--- src/rtl/uart_tx_arbiter.sv ---
// uart_tx_arbiter: round-robin sharing of one UART transmitter between NUM_REQ byte producers
// Ports:
//   CLK, RST              clock (rising edge), synchronous active-high reset
//   en                    1 = new grants allowed, 0 = only finish the in-flight frame
//   req_valid, req_data   per-requester pending flag and flattened bytes (i at [i*DATA_W +: DATA_W])
//   req_ready             one-hot accept pulse to the granted requester
//   tx_p_data, tx_data_valid, tx_busy   UART_TX P_DATA / DATA_VALID / busy
//   grant_id              index of the last granted requester
//   tx_done, tx_err       one-cycle pulses: frame completed / busy never rose within BUSY_TO
module uart_tx_arbiter #(
    parameter int DATA_W  = 8,
    parameter int NUM_REQ = 4,
    parameter int ID_W    = 2,
    parameter int BUSY_TO = 8
) (
    input  logic                      CLK,
    input  logic                      RST,
    input  logic                      en,
    input  logic [NUM_REQ-1:0]        req_valid,
    input  logic [NUM_REQ*DATA_W-1:0] req_data,
    output logic [NUM_REQ-1:0]        req_ready,
    output logic [DATA_W-1:0]         tx_p_data,
    output logic                      tx_data_valid,
    input  logic                      tx_busy,
    output logic [ID_W-1:0]           grant_id,
    output logic                      tx_done,
    output logic                      tx_err
);
    localparam int CW = $clog2(BUSY_TO + 1);

    typedef enum logic [1:0] {IDLE, WAIT_BUSY, WAIT_DONE} state_t;

    state_t              state, state_n;
    logic [ID_W-1:0]     ptr, ptr_n, win, ptr_inc, gid_n;
    logic [CW-1:0]       cnt, cnt_n;
    logic                found, dv_n, done_n, err_n;
    logic [NUM_REQ-1:0]  ready_n;
    logic [DATA_W-1:0]   p_data_n;

    // Index arithmetic modulo NUM_REQ, which need not be a power of two.
    function automatic logic [ID_W-1:0] wrap_add(input logic [ID_W-1:0] a, input int k);
        int s;
        s = int'(a) + k;
        return ID_W'(s >= NUM_REQ ? s - NUM_REQ : s);
    endfunction

    assign ptr_inc = wrap_add(grant_id, 1);

    // Scan from the farthest offset back to ptr so the nearest pending requester wins.
    always_comb begin
        found = 1'b0;
        win   = '0;
        for (int k = NUM_REQ - 1; k >= 0; k--) begin
            if (req_valid[wrap_add(ptr, k)]) begin
                found = 1'b1;
                win   = wrap_add(ptr, k);
            end
        end
    end

    always_comb begin
        state_n  = state;
        ptr_n    = ptr;
        cnt_n    = cnt;
        p_data_n = tx_p_data;
        gid_n    = grant_id;
        dv_n     = 1'b0;
        ready_n  = '0;
        done_n   = 1'b0;
        err_n    = 1'b0;
        case (state)
            IDLE: begin
                if (en && !tx_busy && found) begin
                    state_n  = WAIT_BUSY;
                    cnt_n    = '0;
                    p_data_n = req_data[win*DATA_W +: DATA_W];
                    gid_n    = win;
                    dv_n     = 1'b1;
                    ready_n  = NUM_REQ'(1) << win;
                end
            end
            WAIT_BUSY: begin
                cnt_n = cnt + CW'(1);
                if (tx_busy) begin
                    state_n = WAIT_DONE;
                end else if (cnt_n == CW'(BUSY_TO)) begin
                    err_n   = 1'b1;
                    ptr_n   = ptr_inc;
                    state_n = IDLE;
                end
            end
            WAIT_DONE: begin
                if (!tx_busy) begin
                    done_n  = 1'b1;
                    ptr_n   = ptr_inc;
                    state_n = IDLE;
                end
            end
            default: state_n = IDLE;
        endcase
    end

    always_ff @(posedge CLK) begin
        if (RST) begin
            state         <= IDLE;
            ptr           <= '0;
            cnt           <= '0;
            tx_p_data     <= '0;
            grant_id      <= '0;
            tx_data_valid <= 1'b0;
            req_ready     <= '0;
            tx_done       <= 1'b0;
            tx_err        <= 1'b0;
        end else begin
            state         <= state_n;
            ptr           <= ptr_n;
            cnt           <= cnt_n;
            tx_p_data     <= p_data_n;
            grant_id      <= gid_n;
            tx_data_valid <= dv_n;
            req_ready     <= ready_n;
            tx_done       <= done_n;
            tx_err        <= err_n;
        end
    end
endmodule
--- config.mk ---
export PLATFORM = ihp-sg13g2
export DESIGN_NAME = uart_tx_arbiter
export DESIGN_NICKNAME = d
export VERILOG_FILES = /design/src/rtl/uart_tx_arbiter.sv
export SDC_FILE = /design/constraint.sdc
export NUM_CORES = 1
export LEC_CHECK = 0
export ABC_AREA = 1
export BUFFER_PORTS_ARGS = -buffer_cell sg13g2_buf_2
export CORE_MARGIN = 20
export CORE_UTILIZATION = 45
export CTS_BUF_LIST = sg13g2_buf_16
export DETAILED_ROUTE_END_ITERATION = 10
export GPL_TIMING_DRIVEN = 0
export PLACE_DENSITY = 0.83
export SYNTH_ARGS = -nofsm -noshare
export SYNTH_HDL_FRONTEND = slang
export SYNTH_SLANG_ARGS = --single-unit
--- constraint.sdc ---
create_clock -name CLK -period 2.4 [get_ports CLK]
set_input_delay 0.36 -clock CLK [delete_from_list [all_inputs] [get_ports CLK]]
set_output_delay 0.36 -clock CLK [all_outputs]
set_load 0.02 [all_outputs]
# After elaboration in Yosys (flattened, before gate mapping)

Index checks and enable logic that the tools add are counted.

Bits in registers: 25
Logic and storage cells: 91

Add/sub/neg operators: 10
$lt $le $gt $ge: 9
Equality and inequality tests: 8
Shift-type cells: 2
Muxes and demuxes: 35
Bitwise operators: 4
Reductions and logical operators: 14

Operators with widths:

| operator                                                                      | number |
|---|---|
| 2-bit two-way mux                                                             | 16 |
| 32-bit by 6-bit variable part select with 8-bit output                        | 1 |
| 3-bit >= comparator (second input constant)                                   | 4 |
| 2-bit by 3-bit less-than comparator with 1-bit output (second input constant) | 4 |
| 1-bit two-way mux                                                             | 11 |
| 2-bit by 1-bit subtractor with 2-bit output (second input constant)           | 5 |
| 1-bit binary-select mux with 2-bit select                                     | 4 |
| 2-bit inequality test (second input constant)                                 | 4 |
| 4-bit case mux with 2 select lines                                            | 1 |
| 2-bit by 1-bit adder with 3-bit output (second input constant)                | 2 |
| 2-bit by 2-bit adder with 3-bit output (second input constant)                | 2 |
| 2-bit case mux with 3 select lines                                            | 1 |
| 3-bit OR reduction                                                            | 2 |
| 4-bit by 1-bit adder with 4-bit output (second input constant)                | 1 |
| 4-bit equality test (second input constant)                                   | 1 |
| 4-bit two-way mux                                                             | 1 |
| 1-bit NOT                                                                     | 4 |
| 2-bit case mux with 2 select lines                                            | 1 |
| 2-bit AND reduction                                                           | 2 |
| 4-bit AND reduction                                                           | 1 |
| 2-bit nonzero test                                                            | 2 |
| 2-bit OR reduction                                                            | 2 |
| 1-bit by 2-bit left shift with 4-bit output (first input constant)            | 1 |
| 2-bit by 3-bit >= comparator with 1-bit output (second input constant)        | 1 |
| other kinds (7)                                                               | 8 |

# Depth between registers and ports, before layout

Gate-level depths: netlist of the first run.

Word-level depth: 12
Mapped depth: 16
Gate-level depth less buffers: 15

# Least setup slack after synthesis of the first run

Ideal clock, no wire load.

Path kind: input to register
Start: input port req_valid[0]
End: register tx_p_data[6]
Data arrival time: 1.133 ns
Required time: 2.281 ns
Path slack: 1.147 ns
Cell stages on the path: 14
Buffers on the path: 1
Cell sequence: inv_1 nand2_1 nand2_2 nor2_1 nor2_2 nand2_2 nand2_1 nand2_2 nand2_2 buf_8 nand2_1 nand3_1 nand3_1 nand2_1

Cells in the longest elaborated chain, start to end: 8
Elaborated cells between the ends (all ways): 19
Classes of those cells: shift (1); mux (16); reduce/logical (2)

RTL lines:

| what                                                                                                           | line | text |
|---|---|---|
| start, declared                                                                                                | 19   | `input logic [NUM_REQ-1:0] req_valid,` |
| parallel branches: the longest is 8 deep, another holds 32-bit by 6-bit variable part select with 8-bit output | -    |  |
| end signal, assigned                                                                                           | 118  | `tx_p_data <= p_data_n;` |
| end, declared                                                                                                  | 22   | `output logic [DATA_W-1:0] tx_p_data,` |

Parallel ways; which one is timed is not known. The select of a mux whose other input is x is not followed.
A chain may end at the register's enable or synchronous reset.

# Worst setup path after layout of the first run

Start: register ptr[0]
End: register tx_p_data[6]

Cells in the longest elaborated chain, start to end: 11
Elaborated cells between the ends (all ways): 34
Classes of those cells: add/sub (7); order compare (4); shift (1); mux (20); reduce/logical (2)

RTL lines:

| what                                                                                            | line | text |
|---|---|---|
| start, declared                                                                                 | 34   | `logic [ID_W-1:0] ptr, ptr_n, win, ptr_inc, gid_n;` |
| start signal, assigned                                                                          | 116  | `ptr <= ptr_n;` |
| parallel branches: the longest is 11 deep, another holds 2-bit by 2-bit adder with 3-bit output | -    |  |

Parallel ways; which one is timed is not known. The select of a mux whose other input is x is not followed.

==> metrics.txt, run 1 <==
Slew HR=around 90%; Top delay family on crit path=buffers and inverters; clk buf depth=2; die height=roughly 120 um; largest net degree at the start of global routing=9; wire length per cell=around 20 um; P&R area growth vs syn=34.17%; Root Driver=buf_16; CTS tree=done; Well Taps=0; Reg-to-Reg End=tx_p_data[6]$_SDFFE_PP0P_; post-CTS sizing=0; Final Net Count=~340; vias in the first global route=approximately 1600; crit end category=flop; drc violations=0; register area share after synthesis=between 40 and 50%; Yosys reg bits=25; Hold Path Sink=cnt[2]$_SDFFE_PP0P_; slowest cell delay on critical path=about 0.22 ns; Final Hold Viols=0; Clock power frac=37.0%; Power Dens Cells=305.8 mW/mm^2; Req. time, crit path=~2.4 ns; DP HPWL=roughly 5.1 mm; worst reg-to-reg setup slack=0.47 ns; later-pin clock latency in the skew report=0.13 ns; most common cell after layout, fill and taps aside=buf_2; most frequent cells in the layout=buf_2 (57), nand2_1 (47), nand3_1 (29), dfrbpq_1 (25), tiehi (25); routability-driven placement congestion ratio=about 0.58; post-route ant nets=0; GRT Total Usage=under 10%; CP max FO=8; RSZ-0062 raised after global routing=no; layout cell share with drive strength beyond 1=around 30%; Final min period=1.934 ns; global-route wire length before repair=9.554 mm; VDD IR-drop max=0.001690 V; WL final=between 6 and 7 mm; Synth cell types=25; final instance area=approximately 0.0038 sq mm; Overflow after GRT=0; Sw Pwr=~210 uW; Buf+Inv Stages, Crit Path=6; DR vias/cell=around 4.9; WHS=between 0.2 and 0.3 ns; Die Wd=~120 um; worst hold start=cnt[2]$_SDFFE_PP0P_; cells after synthesis=210; status=finished clean; fin. max-slew vios=0; Post-Syn Area=around 0.0028 sq mm; max-fanout violation count=0; Max Cap Violations=0; Worst Path Arrival=about 2 ns; Num Clock Sinks=25; Die ar.=0.01423 sq mm; final core occ=between 60% and 70%; reg-to-reg startpoint=ptr[0]$_SDFFE_PP0P_; core area=between 0.005 and 0.006 sq mm; slowest library cell on the worst path=buf_1; fin crit share=about four fifths; Sw Ratio=17.74%; row count=20; I/O Pins=57; Placed Area=between 0.003 and 0.004 sq mm; worst reg2reg path depth=17; vias=approximately 1500; Hold-fix buffers, CTS=0; total power=1161 uW; Min-Delay Path Class=flop to flop; Total Neg Setup Slack=0 ns; Slew @ Worst Pin=0.2287 ns; Worst-path clk slew=about 0.020 ns; drt initial violations=between 60 and 70; antenna violations before repair=0; Comb pwr share=between 10% and 20%; sequential fraction of design power=around 50%; initial core utilization=between 40% and 50%; synth warn=1; WS Path Type=flop to flop; number of CTS-inserted buffers=5; hold path depth=2; Max Clock Skew=~0.0011 ns; Worst Setup Start Kind=flop; P_leak=0.1578 uW; Setup-failing EPs final=0; IO Port Bufs=55; CP dominant cell by count=nand2_1; DRT Pass-1 Iters=4; Mean Syn Cell Area=approximately 13 sq um; diode count=0; Cell Int Power=roughly 960 uW; setup bufs post-CTS=0; H-tree levels=2; CP cell instances=buf_8 -> buf_1 -> inv_4 -> nand2_1 -> nand2_2 -> nand2_1 -> nand2_1 -> nand2_2 -> nand3_1 -> nand2_2 -> buf_1 -> buf_8 -> buf_1 -> nand2_1 -> nand3_1 -> nand3_1 -> nand2_1; fmax=around 520 MHz
[metal layers]
layer   track usage (%)  vias to the layer above  wire, um
Metal1                -                      847         -
Metal3            9.347                       20      2563
Metal2            15.82                      635      3413
Metal4                0                        0        85
Metal5                0                        -         0
[how the worst max path moves through the flow]
stage               slack [ns]  depth (start not counted)                         to                 from
finish                    0.47                         17  tx_p_data[6]$_SDFFE_PP0P_  ptr[0]$_SDFFE_PP0P_
global route              0.27                         17  tx_p_data[6]$_SDFFE_PP0P_  ptr[0]$_SDFFE_PP0P_
CTS                       0.45                         17  tx_p_data[6]$_SDFFE_PP0P_  ptr[0]$_SDFFE_PP0P_
detailed placement        0.47                         17  tx_p_data[6]$_SDFFE_PP0P_  ptr[0]$_SDFFE_PP0P_
global placement          0.94                         13  tx_p_data[6]$_SDFFE_PP0P_         req_valid[2]
floorplan                 1.15                         14  tx_p_data[6]$_SDFFE_PP0P_         req_valid[0]
[Yosys cell counts (all sizes together)]
library cell | n | area (sq um)
nand2 | 63 | 515.3
nand3 | 29 | 263.1
dfrbpq | 25 | 1225
inv | 24 | 141.5
nor2 | 23 | 192.3
a21oi | 10 | 90.72
nor2b | 9 | 88.91
o21ai | 8 | 72.58
buf | 6 | 96.16
nor3 | 3 | 27.22
nand3b | 2 | 25.40
xnor2 | 2 | 29.03
a21o | 1 | 12.70
and2 | 1 | 9.072
nand2b | 1 | 9.072
nor4 | 1 | 10.89
tiehi | 1 | 7.258
xor2 | 1 | 14.52
[per-stage QoR]
stage,std cells,setup slack [ns]
after floorplan,234,1.147
after global placement,289,0.9442
after detailed placement,296,0.4671
after CTS,304,0.4529
after global routing,304,0.2711
final,304,0.4663
[registers in the layout (all words and copies together) (netlist names)]
| signal | flops |
|---|---|
| tx_p_data | 8 |
| req_ready | 4 |
| state | 2 |
| tx_done | 1 |
| cnt | 4 |
| grant_id | 2 |
| tx_err | 1 |
| tx_data_valid | 1 |
| ptr | 2 |
[cell type report]
class / instances / area (sq um)
multi-input combinational: 154 / 1361
sequential: 25 / 1225
buffer: 6 / 96.16
inverter: 24 / 141.5
tie: 25 / 181.4
clock inverter: 3 / 16.33
fill: 320 / 2154
clock buffer: 5 / 226.8
timing repair buffer: 62 / 549.8
[power groups by stage]
stage	Clock (uW)	Sequential, uW	Combinational [uW]
finish	430	594	137
floorplan	0	605	77.0
global route	450	595	153
detailed placement	0	599	137
global placement	0	598	129
CTS	437	594	137
[logic make-up (layout without fill, tap and decap cells)]
group	count (synthesis)	count (layout)	synth area share (%)
AO/OA/AOI/OAI	19	19	6.218
flip-flops	25	25	43.27
XOR/XNOR	3	3	1.538
other	1	25	0.2564
buffers and inverters	30	100	8.397
AND/OR/NAND/NOR	132	132	40.32
[worst reg2reg max path, stage by stage (launching register included)]
cell and delay [ns]:
dfrbpq_1 0.19, buf_8 0.08, buf_1 0.19, inv_4 0.08, nand2_1 0.05, nand2_2 0.06, nand2_1 0.06, nand2_1 0.08
nand2_2 0.04, nand3_1 0.11, nand2_2 0.07, buf_1 0.22, buf_8 0.14, buf_1 0.17, nand2_1 0.09, nand3_1 0.05
nand3_1 0.11, nand2_1 0.05
Note: power is estimated with default switching activity, not from simulation.
==> inputs of run 2 (changes only) <==
Clock period 2.4 ns to 1.8 ns, I/O delays scaled along.
==> run 2 against run 1 <==
Setup slack lost 0.32 ns. Hold slack is essentially flat. Clock-buffer cell count stayed put. Design area up 0.29%. Largest power group unchanged. Die area unchanged. Clock power up 33%. Cell count is the same. Critical path type unchanged. Via count is 0.47% higher. Clock skew about the same. Total power increased by 34%. Register-to-register slack lost 0.32 ns.
==> metrics.txt, run 2 (synthesis results as in run 1) <==
global-route wire length before repair=around 9.6 mm; WL final=6.055 mm; clk buf depth=2; drt initial violations=between 70 and 80; post-route ant nets=0; most common cell after layout, fill and taps aside=buf_2; later-pin clock latency in the skew report=0.13 ns; antenna violations before repair=0; wire length on Metal3=around 2.6 mm; Num Clock Sinks=25; drc violations=0; Filler cells=around 320; wire length per cell=roughly 20 um; Min-Delay Path Class=flop to flop; Worst Path Arrival=1.67 ns; Largest register FFs=8; Slew HR=about 90%; H-tree levels=2; WS Path Type=flop to flop; Die ar.=about 0.014 sq mm; vias in the first global route=approximately 1600; Worst-path clk slew=about 0.02 ns; Overflow after GRT=0; max-fanout violation count=0; largest net degree at the start of global routing=9; GRT Total Usage=6.082%; Req. time, crit path=1.82 ns; number of CTS-inserted buffers=5; Setup-failing EPs final=0; Total Neg Setup Slack=0 ns; Worst Setup Start Kind=flop; Regs by FF count=tx_p_data (8), cnt (4), req_ready (4); fin crit share=about nine tenths; Final Hold Viols=0; status=finished clean; core area=0.005951 sq mm; fmax=roughly 610 MHz; Power Dens Cells=about 400 mW/mm^2; die height=about 120 um; Die Wd=119.3 um; Max Cap Violations=0; CP max FO=8; Metal2 wire length=around 3.4 mm; Reg with most FFs=tx_p_data; most frequent cells in the layout=buf_2 (59), nand2_1 (47), nand3_1 (29), dfrbpq_1 (25), tiehi (25); routability-driven placement congestion ratio=~0.58; I/O Pins=57; Slew @ Worst Pin=0.2152 ns; layout cell share with drive strength beyond 1=between 30% and 40%; GR Metal3 Demand/Resource=a little under a tenth; P&R area growth vs syn=34.55%; VDD IR-drop max=0.002254 V; Max Clock Skew=roughly 0.0013 ns; DRT Pass-1 Iters=4; Top Usage Layer GRT=Metal2; Hold-fix buffers, CTS=0; WHS=between 0.2 and 0.3 ns; crit end category=flop; grt Metal4 use=0%; routed wl Metal4=around 110 um; Metal2 Usage GRT=15.82%; final core occ=between 60 and 70%; DP HPWL=between 5 and 6 mm; Final Net Count=around 340; initial core utilization=between 40% and 50%; CTS tree=done; Root Driver=buf_16; diode count=0; row count=20; vias=about 1500; DR vias/cell=4.964; Final min period=1.653 ns; IO Port Bufs=between 50 and 60; fin. max-slew vios=0; P_leak=around 0.16 uW; Well Taps=0
==> run 2: worst paths after layout <==
check | startpoint | endpoint | slack, ns | cells after the start
worst max-delay path | ptr[0]$_SDFFE_PP0P_ | tx_p_data[6]$_SDFFE_PP0P_ | 0.15 | 17
worst min-delay path | cnt[2]$_SDFFE_PP0P_ | cnt[2]$_SDFFE_PP0P_ | 0.29 | 2
worst max register to register | ptr[0]$_SDFFE_PP0P_ | tx_p_data[6]$_SDFFE_PP0P_ | 0.15 | 17
worst min register to register | cnt[2]$_SDFFE_PP0P_ | cnt[2]$_SDFFE_PP0P_ | 0.29 | 2
==> run 2: cell type report <==
class                           count  area (sq um)  share of cell area (%)
Buffer                              6         96.16                   2.525
Sequential cell                    25          1225                   32.16
Inverter                           24         141.5                   3.716
Tie cell                           25         181.4                   4.764
Timing Repair Buffer               62         560.7                   14.72
Multi-Input combinational cell    154          1361                   35.73
Clock inverter                      3         16.33                  0.4288
Clock buffer                        5         226.8                   5.955
==> run 2: stage by stage <==
stage / std cells / cell area, sq um / setup WS (ns) / total power, uW
finish: 304 / 3808 / 0.1473 / 1551
global route: 304 / 3808 / -0.0002637 / 1600
CTS: 304 / 3801 / 0.03895 / 1559
detailed placement: 296 / 3554 / -0.1329 / 980.3
global placement: 289 / 3504 / 0.4342 / 969.4
floorplan: 234 / 3005 / 0.6373 / 909.5
==> run 2: what timing repair did <==
action | in CTS | in global routing
setup endpoints to repair | 7 | 6
resized for setup | 2 | 2
hold endpoints to repair | 0 | 0
setup buffers | 0 | 0
cloned | 0 | 0
==> run 2: worst max-delay path: stages (launching register included) <==
cell      delay (ns)
dfrbpq_1        0.19
buf_8           0.08
buf_2           0.13
inv_4           0.06
nand2_1         0.05
nand2_2         0.06
nand2_1         0.06
nand2_1         0.08
nand2_2         0.04
nand3_1         0.11
nand2_2         0.08
buf_4           0.14
buf_8           0.09
buf_2           0.12
nand2_1         0.07
nand3_1         0.04
nand3_1         0.10
nand2_1         0.05
==> run 2: routing by layer <==
layer / share of wire, % / up-vias
Metal4: 1.8 / 0
Metal5: 0 / -
Metal1: - / 848
Metal3: 42 / 24
Metal2: 56 / 637
==> run 2: where the power goes <==
| part | total (uW) | internal, uW | switching, uW |
|---|---|---|---|
| registers | 792 | 784 | 8.18 |
| clock network | 573 | 409 | 164 |
| logic | 185 | 81.9 | 103 |
